--- config.mk ---
export PLATFORM = asap7
export DESIGN_NAME = arb_req_fifo
export DESIGN_NICKNAME = d
export VERILOG_FILES = /design/src/rtl/arb_req_fifo.sv
export SDC_FILE = /design/constraint.sdc
export NUM_CORES = 1
export LEC_CHECK = 0
export BUFFER_PORTS_ARGS = -buffer_cell BUFx2_ASAP7_75t_R
export CELL_PAD_IN_SITES_DETAIL_PLACEMENT = 0
export CELL_PAD_IN_SITES_GLOBAL_PLACEMENT = 1
export CORE_MARGIN = 1
export CORE_UTILIZATION = 40
export CORNER = TC
export DETAILED_ROUTE_END_ITERATION = 10
export PLACE_DENSITY_LB_ADDON = 0.1
export SLEW_MARGIN = 25
export SYNTH_ARGS = -nofsm -noshare
export SYNTH_HDL_FRONTEND = slang
export SYNTH_SLANG_ARGS = --single-unit
export TNS_END_PERCENT = 50
--- constraint.sdc ---
# times in ps, capacitances in fF
create_clock -name clk -period 290 [get_ports clk]
set_clock_uncertainty 5 [all_clocks]
set_input_delay 43.5 -clock clk [delete_from_list [all_inputs] [get_ports clk]]
set_output_delay 43.5 -clock clk [all_outputs]
set_load 1 [all_outputs]
--- src/rtl/arb_req_fifo.sv ---
// ---------------------------------------------------------------------------
// arb_req_fifo
//   Two independent per-channel request FIFOs feeding a 2-way round-robin
//   arbiter. Each non-empty queue raises its req bit. A one-hot grant pops
//   the head of that channel onto a registered output with one cycle of
//   latency.
//
// Parameters
//   DATA_W    payload width in bits
//   DEPTH     entries per channel queue (power of two, >= 2)
//
// Ports
//   clk        clock, rising edge
//   rst        asynchronous active-high reset
//   in_valid   [1:0] per-channel write strobe
//   in_data0   channel 0 write payload
//   in_data1   channel 1 write payload
//   in_ready   [1:0] channel queue not full (from registered state)
//   req        [1:0] channel queue non-empty (from registered state)
//   grant      [1:0] arbiter grant (00, 01 or 10 are legal)
//   out_valid  one-cycle strobe marking a dequeued entry
//   out_data   dequeued payload (holds its value when no pop occurs)
//   out_ch     channel index of the dequeued payload
//   err        sticky protocol-error flag, present only when
//              ARB_REQ_FIFO_ERR_EN is defined
// ---------------------------------------------------------------------------
module arb_req_fifo #(
   parameter int unsigned DATA_W = 8,
   parameter int unsigned DEPTH  = 4
) (
   input  logic              clk,
   input  logic              rst,
   input  logic [1:0]        in_valid,
   input  logic [DATA_W-1:0] in_data0,
   input  logic [DATA_W-1:0] in_data1,
   output logic [1:0]        in_ready,
   output logic [1:0]        req,
   input  logic [1:0]        grant,
   output logic              out_valid,
   output logic [DATA_W-1:0] out_data,
   output logic              out_ch
`ifdef ARB_REQ_FIFO_ERR_EN
   ,
   output logic              err
`endif
);

   localparam int unsigned PTR_W = $clog2(DEPTH);
   localparam int unsigned CNT_W = PTR_W + 1;

   logic [DATA_W-1:0] mem    [2][DEPTH];
   logic [PTR_W-1:0]  wr_ptr [2];
   logic [PTR_W-1:0]  rd_ptr [2];
   logic [CNT_W-1:0]  count  [2];
   logic [DATA_W-1:0] wdata  [2];
   logic [1:0]        push;
   logic [1:0]        pop;

   assign wdata[0] = in_data0;
   assign wdata[1] = in_data1;

   // Status flags come from the registered counts only.
   always_comb begin
      in_ready = 2'b00;
      req      = 2'b00;
      for (int i = 0; i < 2; i++) begin
         in_ready[i] = (count[i] != CNT_W'(DEPTH));
         req[i]      = (count[i] != '0);
      end
   end

   // Push needs room; pop needs a strictly one-hot grant and a non-empty queue.
   always_comb begin
      push    = in_valid & in_ready;
      pop     = 2'b00;
      pop[0]  = (grant == 2'b01) && req[0];
      pop[1]  = (grant == 2'b10) && req[1];
   end

   // Queue storage carries no reset; only pointers/counts define validity.
   always_ff @(posedge clk) begin
      for (int i = 0; i < 2; i++) begin
         if (push[i]) begin
            mem[i][wr_ptr[i]] <= wdata[i];
         end
      end
   end

   // Pointer and occupancy bookkeeping; pointers wrap naturally at DEPTH.
   always_ff @(posedge clk or posedge rst) begin
      if (rst) begin
         for (int i = 0; i < 2; i++) begin
            wr_ptr[i] <= '0;
            rd_ptr[i] <= '0;
            count[i]  <= '0;
         end
      end else begin
         for (int i = 0; i < 2; i++) begin
            if (push[i]) begin
               wr_ptr[i] <= wr_ptr[i] + PTR_W'(1);
            end
            if (pop[i]) begin
               rd_ptr[i] <= rd_ptr[i] + PTR_W'(1);
            end
            case ({push[i], pop[i]})
               2'b10:   count[i] <= count[i] + CNT_W'(1);
               2'b01:   count[i] <= count[i] - CNT_W'(1);
               default: count[i] <= count[i];
            endcase
         end
      end
   end

   // Registered dequeue port; data/channel hold between pops.
   always_ff @(posedge clk or posedge rst) begin
      if (rst) begin
         out_valid <= 1'b0;
         out_data  <= '0;
         out_ch    <= 1'b0;
      end else begin
         out_valid <= |pop;
         if (pop[0]) begin
            out_data <= mem[0][rd_ptr[0]];
            out_ch   <= 1'b0;
         end else if (pop[1]) begin
            out_data <= mem[1][rd_ptr[1]];
            out_ch   <= 1'b1;
         end
      end
   end

`ifdef ARB_REQ_FIFO_ERR_EN
   logic bad_c;

   // Illegal grant, grant to an empty queue, or a write into a full queue.
   always_comb begin
      bad_c = (grant == 2'b11)
            || ((grant == 2'b01) && !req[0])
            || ((grant == 2'b10) && !req[1])
            || (|(in_valid & ~in_ready));
   end

   always_ff @(posedge clk or posedge rst) begin
      if (rst) begin
         err <= 1'b0;
      end else if (bad_c) begin
         err <= 1'b1;
      end
   end
`endif

endmodule

==> impl_results.md, run 1 <==
- Fin crit share: 96.42%
- Worst Setup SP: count[1]
- Crit path required time: 242 ps
- Worst setup SP type: flop
- Final worst setup slack: 10.38 ps
- Total CTS buffers: 9
- Initial core utilization: 41.10%
- Max_slew headroom: 57.57%
- Register bit count reported by yosys: 88
- Post-Syn Area: 64.50 um2
- Final setup TNS: 0 ps
- Setup violators final: 0
- Worst-path clk slew: 25 ps
- CTS tree: built
- CTS Buffer Depth: 2
- Netlist cell types: 32
- Root Driver: BUFx4
- Largest net degree at the start of global routing: 35
- Remaining DRCs: 0
- Seq/Total Area, Yosys: 43.04%
- Fill count: 886
- Crit path time final: 279.6 ps
- Total number of vias: 4318
- # Max-Cap Violations: 0
- Fin nets: 575
- Fmax: 3576 MHz
- Slowest CP cell: DFFASRHQNx1
- Design Area, Final: 70.96 um2
- Fin Hold WS: 7.343 ps
- Max Slew Vio Count: 0
- Synth warn: 1
- Die span in x: 14.70 um
- Outcome: completed
- Drt wl/cell: 1.918 um
- Compound-Gate Fraction of Synth Area: 21.63%
- RD Place Congestion: 0.5509
- Port buffer count: 35
- Pwr dens: 27000 mW/mm2
- Flop2flop setup slack: 18 ps
- FP Rows: 46
- Clk Latency, worst-skew pair: 66 ps
- Gr ovfl total: 0
- Reg2reg start: count[4]
- Unrepaired setup endpoints after global routing: no
- Die area: 216.0 um2
- Total routed wirelength: 1.247 mm
- DR pass1 iterations: 6
- Lkg Pwr: 0.05291 uW
- DP HPWL: 904 um
- XOR/XNOR Fraction of Synth Area: 3.052%
- H-tree Lvls: 3
- Place WS: 18.97 ps
- Vias/cell: 6.643
- Crit-path cells: NAND2x2 -> OR2x2 -> BUFx2
- Slew @ Worst Pin: 135.8 ps
- Placement Cell Area: 68.32 um2
- CP max FO: 6
- Vias in the first global route: 3908
- Simple logic cell fraction of the synthesized area: 20.52%
- VDD IR max: 4.365 mV
- Kind of critical path: flop to output pin
- Slowest stage delay, CP: 90 ps
- 1st-iter DRT viols: 102
- GRT Total Usage: 7.349%
- Cells after Synth: 497
- First-pass GRT wire length: 1.983 mm
- Final ANT Viol Nets: 0
- Worst R2R End: mem[0][6]
- Crit end category: output pin
- PostCTS Resize Cnt: 0
- Share of post-route cells with drive strength above 1: 26.88%
- R2R depth: 4
- Sink Count: 88
- I/O pins: 36
- Worst Hold Class: input port to async pin
- Chip Height: 14.70 um
- Mean Syn Cell Area: 0.1298 um2
- Adder-Cell Fraction of Synth Area: 0%
- Largest family of logic cells by synthesized area: compound AO/OA/AOI/OAI gates
- Core Area: 156.9 um2
- Final hold vios: 0
- Area added between synthesis and finish: 10.01%
- Inserted Diodes: 0
- Crit path DAT: 231 ps
cell usage after synthesis (all sizes together):
cell / count / area [um2]
AO21: 91 / 8.238
INV: 91 / 4.010
AND3: 67 / 5.861
DFFHQN: 64 / 18.66
BUF: 31 / 3.528
NAND2: 26 / 2.624
OA211: 26 / 3.033
DFFASRHQN: 24 / 9.098
NOR2: 18 / 1.575
XNOR2: 12 / 1.968
OA21: 10 / 1.021
AO221: 9 / 1.312
OR4: 8 / 0.8165
NAND3: 7 / 1.516
OR2: 4 / 0.3499
OR3: 3 / 0.2624
AND2: 2 / 0.2333
AO32: 1 / 0.1166
AOI21: 1 / 0.1166
OAI21: 1 / 0.1166
TIEHI: 1 / 0.04374
critical path: cells and delay by family (launching register included):
| kind | cells | cell delay, ps |
|---|---|---|
| buffers and inverters | 1 | 18 |
| DFF | 1 | 90 |
| and+or+nand+nor | 2 | 57 |
registers in the layout, summed over array words and instances (netlist names):
name       count
wr_ptr         4
count          6
mem           64
out_data       8
rd_ptr         4
out_ch         1
out_valid      1
layout by cell type (no fill, tap or decap), types with 2 or more instances in the layout:
cell type     n
BUFx8         4
BUFx3        12
NAND3x2       3
NAND2x2       6
XNOR2x2       9
DFFASRHQNx1  24
AND3x1       67
OR4x1         8
BUFx4         9
NAND2x1      20
NOR2x1       18
DFFHQNx1     64
NAND3x1       4
XNOR2x1       3
OR3x1         3
TIEHIx1      24
OA21x2       10
BUFx6f        4
AO21x1       72
INVx1        89
AO221x1       9
OA211x2      26
AO21x2       19
BUFx2        38
INVx2         2
OR2x2         4
metal layers:
layer | vias up | wire length [um] | global-route usage (%)
M1 | 1730 | - | -
M2 | 2391 | 582 | 19.18
M3 | 171 | 554 | 12.85
M4 | 26 | 76 | 1.508
M5 | 0 | 34 | 2.638
M6 | 0 | 0 | 0
M7 | - | 0 | 0
worst max-delay path by stage:
stage | to | slack [ps] | depth (start not counted)
2_1_floorplan | count[3] | 35 | 5
3_3_place_gp | mem[0][1] | 20 | 4
6_report | in_ready[1] | 10 | 3
4_1_cts | in_ready[1] | 3 | 3
3_5_place_dp | mem[0][6] | 19 | 4
5_1_grt | in_ready[0] | 0.6 | 3
cell type report:
cell class,count,area [um2],area share (%)
inverter,91,4.010,5.650
tap,92,2.683,3.781
clock buffer,15,1.895,2.671
multi-input combinational,286,29.16,41.09
clock inverter,1,0.07290,0.1027
timing repair buffer,53,4.330,6.102
sequential,88,27.76,39.12
tie,24,1.050,1.479
power breakdown:
part,leakage [uW],switching [uW],internal [uW]
registers,0.0188,105,659
clock network,0.00248,119,121
logic,0.0316,460,453
total,0.0529,683,1230
what timing repair did:
item	CTS	global route
hold buffers	0	2
endpoints found under the hold margin	0	3
setup buffers	0	2
setup endpoints to repair	0	1
metrics by stage:
step	power, uW	utilization, %	instances
final	1916	45.22	650
after detailed placement	1685	43.53	628
after global routing	1996	45.22	650
after global placement	1681	43.53	628
after floorplan	1607	-	520
after CTS	1917	44.79	644
cells by family after synthesis:
| family | after synthesis |
|---|---|
| DFF | 88 |
| xor gates and xnor gates | 12 |
| other | 1 |
| and+or+nand+nor | 135 |
| AOI/OAI and AO/OA | 139 |
| buffers and inverters | 122 |
Note: power is estimated with default switching activity, not from simulation.
==> run 2, diff against run 1 <==
==> constraint.sdc (replaced) <==
# times in ps, capacitances in fF
create_clock -name clk -period 225 [get_ports clk]
set_clock_uncertainty 5 [all_clocks]
set_input_delay 33.75 -clock clk [delete_from_list [all_inputs] [get_ports clk]]
set_output_delay 33.75 -clock clk [all_outputs]
set_load 1 [all_outputs]
==> impl_results.md, run 2 (synthesized netlist as in run 1, its figures left out) <==
- CTS Buffer Depth: 2
- Remaining DRCs: 0
- Crit path required time: 186 ps
- Non-filler cells in the finished layout: 700
- Crit path time final: 266.2 ps
- Core Area: 156.9 um2
- Fin Hold WS: 4.127 ps
- Clk Latency, worst-skew pair: 65 ps
- Final hold vios: 0
- Pwr dens: 34390 mW/mm2
- DR pass1 iterations: 4
- Max Slew Vio Count: 0
- Worst path buffer plus inverter count: 2
- H-tree Lvls: 3
- CP top delay family: flip-flops
- Final ANT Viol Nets: 0
- Fin nets: 625
- M3 usage: 14.29%
- Cell mode on critical path: BUFx3
- DP HPWL: 916.3 um
- RD Place Congestion: 0.5446
- 1st-iter DRT viols: 64
- Inserted Diodes: 0
- Most frequent cells in the layout: INVx1 (89), AO21x1 (72), AND3x1 (65)
- Drt wl/cell: 1.913 um
- Worst-path clk slew: 26 ps
- Commonest non-fill, non-tap cell in the layout: INVx1
- # Max-Cap Violations: 0
- Initial core utilization: 41.10%
- GRT Total Usage: 7.984%
- Max_slew headroom: 74.02%
- Total routed wirelength: 1.339 mm
- Vias in the first global route: 4193
- Lkg Pwr: 0.06147 uW
- Worst setup SP type: flop
- Largest register FFs: 64
- Root Driver: BUFx4
- Placed cell count: 649
- Die span in x: 14.70 um
- Crit path DAT: 227 ps
- Violated checks: negative setup slack
- Sink Count: 88
- Slowest stage delay, CP: 84 ps
- Crit end category: output pin
- I/O pins: 36
- Area added between synthesis and finish: 19.12%
- Worst Hold Class: input port to async pin
- Fmax: 3757 MHz
- CP max FO: 3
- Vias/cell: 6.567
- Setup violators final: 87
- Largest net degree at the start of global routing: 35
- VDD IR max: 7.425 mV
- First-pass GRT wire length: 2.134 mm
- Final core utilization: 48.96%
- Total number of vias: 4597
- Chip Height: 14.70 um
- Final worst setup slack: -41.16 ps
- Gr ovfl total: 0
- FP Rows: 46
- Slowest CP cell: DFFASRHQNx1
- GRT busiest layer: M2
- Die area: 216.0 um2
- Crit-path cells: NAND2x2 -> BUFx3 -> OR2x2 -> BUFx3
- Outcome: finished with violations
- Total CTS buffers: 9
- M4 GRT Util: 1.880%
- Fin crit share: 118.3%
- Share of post-route cells with drive strength above 1: 33.72%
- GR Util M2: 20.35%
- Slew @ Worst Pin: 83.14 ps
- Unrepaired setup endpoints after global routing: yes
- CTS tree: built
- Final setup TNS: -962.9 ps
- Kind of critical path: flop to output pin
- Port buffer count: 35
## run 2: cell type report
type                    count  area [um2]
multi-input cells         287       29.93
clock inverters             1     0.07290
flip-flops and latches     88       27.76
repair buffers            102       9.535
fillers                   865       80.10
well taps                  92       2.683
tie cells                  24       1.050
clock buffers              15       1.793
inverters                  91       4.010
## run 2: per-stage QoR
step                      total power [uW]  cell area [um2]  worst slack, ps
after floorplan                       2080            65.74           -26.42
after global placement                2257            70.86           -16.05
after detailed placement              2264            70.86           -18.51
after CTS                             2627            76.06           -44.93
after global routing                  2748            76.84           -51.99
final                                 2642            76.84           -41.16
## run 2: worst register-to-register path: cells and delay by family (launching register included)
family	cells	stage delay, ps
compound gates	2	40
simple gates	2	50
flops	1	59
buf+inv	4	86
## run 2: worst paths after layout
kind	from	end	slack, ps	depth (start not counted)
setup / recovery	count[3]	in_ready[0]	-41	4
hold / removal	rst	count[5]	4	4
setup reg to reg	count[0]	count[1]	-30	8
hold reg to reg	mem[0][61]	mem[0][61]	58	2
max in group asynchronous	rst	count[0]	180	4
min in group clk	in_valid[1]	count[1]	15	4
## run 2: power breakdown
part           switching (uW)  total, uW  leakage [uW]  internal, uW
combinational             661       1370        0.0403           711
sequential                118        967        0.0188           850
clock                     157        303       0.00234           146
total                     935       2640        0.0615          1710
## run 2: what timing repair did
item | in CTS | in global routing
hold buffers | 17 | 0
setup endpoints to repair | 84 | 75
pin swaps | 39 | 37
resized for setup | 24 | 7
setup buffers | 7 | 4
gates cloned | 6 | 1
hold endpoints to repair | 67 | 0
## run 2: per-layer routing
layer	up-vias	routed length, um
M2	2543	612
M6	0	0
M5	0	32
M3	200	592
M7	-	0
M4	26	101
M1	1828	-
==> run 3, diff against run 2 <==
--- a/config.mk
+++ b/config.mk
@@ -9,11 +9,11 @@
 export CELL_PAD_IN_SITES_DETAIL_PLACEMENT = 0
 export CELL_PAD_IN_SITES_GLOBAL_PLACEMENT = 1
 export CORE_MARGIN = 1
-export CORE_UTILIZATION = 40
+export CORE_UTILIZATION = 44
 export CORNER = TC
 export DETAILED_ROUTE_END_ITERATION = 10
 export PLACE_DENSITY_LB_ADDON = 0.1
-export SLEW_MARGIN = 25
+export SLEW_MARGIN = 20
 export SYNTH_ARGS = -nofsm -noshare
 export SYNTH_HDL_FRONTEND = slang
 export SYNTH_SLANG_ARGS = --single-unit
==> impl_results.md, run 3 (synthesized netlist as in run 1, its figures left out) <==
- Worst Hold Class: input port to async pin
- Most frequent cells in the layout: INVx1 (89), AO21x1 (72), AND3x1 (65)
- Unrepaired setup endpoints after global routing: yes
- 1st-iter DRT viols: 156
- Outcome: finished with violations
- Worst setup SP type: flop
- Crit end category: output pin
- Final hold vios: 0
- Total number of vias: 4577
- Crit path time final: 261.6 ps
- Cell mode on critical path: BUFx3
- Chip Height: 14.11 um
- Share of post-route cells with drive strength above 1: 33.88%
- Fin Hold WS: 3.631 ps
- Final ANT Viol Nets: 0
- Kind of critical path: flop to output pin
- Max_slew headroom: 73.94%
- GRT Total Usage: 8.290%
- # Max-Cap Violations: 0
- Port buffer count: 35
- CTS tree: built
- Place WS: -23.75 ps
- Fin crit share: 116.3%
- Final worst setup slack: -36.58 ps
- Initial core utilization: 45.09%
- Area added between synthesis and finish: 19.44%
- H-tree Lvls: 3
- Vias in the first global route: 4216
- CP max FO: 2
- Total routed wirelength: 1.291 mm
- Lkg Pwr: 0.06200 uW
- Die area: 199.0 um2
- DR pass1 iterations: 4
- I/O pins: 36
- Fmax: 3823 MHz
- Sink Count: 88
- Core Area: 143.1 um2
- Violated checks: negative setup slack
- Remaining DRCs: 0
- Setup violators final: 81
- RD Place Congestion: 0.5274
- Largest register FFs: 64
- Reg2reg start: count[4]
- Gr ovfl total: 0
- Max Slew Vio Count: 0
- Slowest CP cell: DFFASRHQNx1
- CTS Buffer Depth: 2
- Die span in x: 14.11 um
- Vias/cell: 6.548
- Total CTS buffers: 9
- Inserted Diodes: 0
- Worst-path clk slew: 26 ps
- Clk Latency, worst-skew pair: 64 ps
- Crit path required time: 186 ps
- Drt wl/cell: 1.847 um
- Largest net degree at the start of global routing: 35
- Fin nets: 628
- Crit path DAT: 223 ps
- FP Rows: 44
- Commonest non-fill, non-tap cell in the layout: INVx1
- Worst Setup SP: count[4]
- Pwr dens: 34650 mW/mm2
- VDD IR max: 5.987 mV
- Crit-path cells: BUFx3 -> NAND2x2 -> BUFx3 -> OR2x2 -> BUFx3
- DP HPWL: 884.6 um
- Root Driver: BUFx4
- Slowest stage delay, CP: 68 ps
- Slew @ Worst Pin: 83.40 ps
- First-pass GRT wire length: 2.056 mm
[run 3: worst max-delay path, delay by kind of cell, from the launching register on]
kind,cells,cell delay (ps)
AND/OR/NAND/NOR,2,29
buffers and inverters,3,61
flip-flops,1,68
[run 3: where the power goes]
| part | leakage, uW | switching, uW | internal (uW) |
|---|---|---|---|
| combinational | 0.0404 | 656 | 717 |
| sequential | 0.0188 | 116 | 850 |
| clock | 0.00278 | 155 | 176 |
[run 3: final timing paths]
check	slack (ps)	cells after the start	endpoint
max	-37	5	in_ready[0]
min	4	4	count[5]
max reg2reg	-35	7	mem[0][14]
min reg2reg	58	2	mem[0][61]
max in group asynchronous	180	4	out_data[1]
min in group clk	16	4	mem[0][42]
[run 3: per-stage QoR]
| stage | area, um2 | instances | total power, uW | utilization [%] | setup TNS, ps |
|---|---|---|---|---|---|
| after CTS | 76.02 | 690 | 2644 | 53.14 | -1156 |
| after floorplan | 65.74 | 520 | 2080 | - | -1067 |
| after global routing | 77.04 | 699 | 2774 | 53.85 | -1914 |
| after detailed placement | 70.33 | 643 | 2237 | 49.16 | -893.2 |
| final | 77.04 | 699 | 2670 | 53.85 | -1354 |
| after global placement | 70.33 | 643 | 2228 | 49.16 | -763.5 |
[run 3: cell type report]
cell class                      instances  area (um2)
Clock buffer                           16       2.143
Fill cell                             758       66.02
Inverter                               91       4.010
Multi-Input combinational cell        287       29.80
Sequential cell                        88       27.76
Tap cell                               88       2.566
Tie cell                               24       1.050
Timing Repair Buffer                  105       9.710
[run 3: repair_timing]
item | in CTS | in global routing
hold buffers | 13 | 4
pin swaps | 31 | 36
endpoints found under the setup margin | 83 | 72
gates resized for setup | 23 | 5
gates cloned | 6 | 0
setup buffers | 12 | 5
hold endpoints to repair | 55 | 6
[run 3: routing by layer]
| metal | up-vias | global-route usage [%] | wire length, um | part of all wire [%] |
|---|---|---|---|---|
| M5 | 0 | 2.661 | 31 | 2.4 |
| M1 | 1835 | - | - | - |
| M4 | 27 | 1.821 | 99 | 7.7 |
| M2 | 2512 | 21.30 | 569 | 44 |
| M6 | 0 | 0 | 0 | 0 |
| M3 | 203 | 14.85 | 590 | 46 |
| M7 | - | 0 | 0 | 0 |
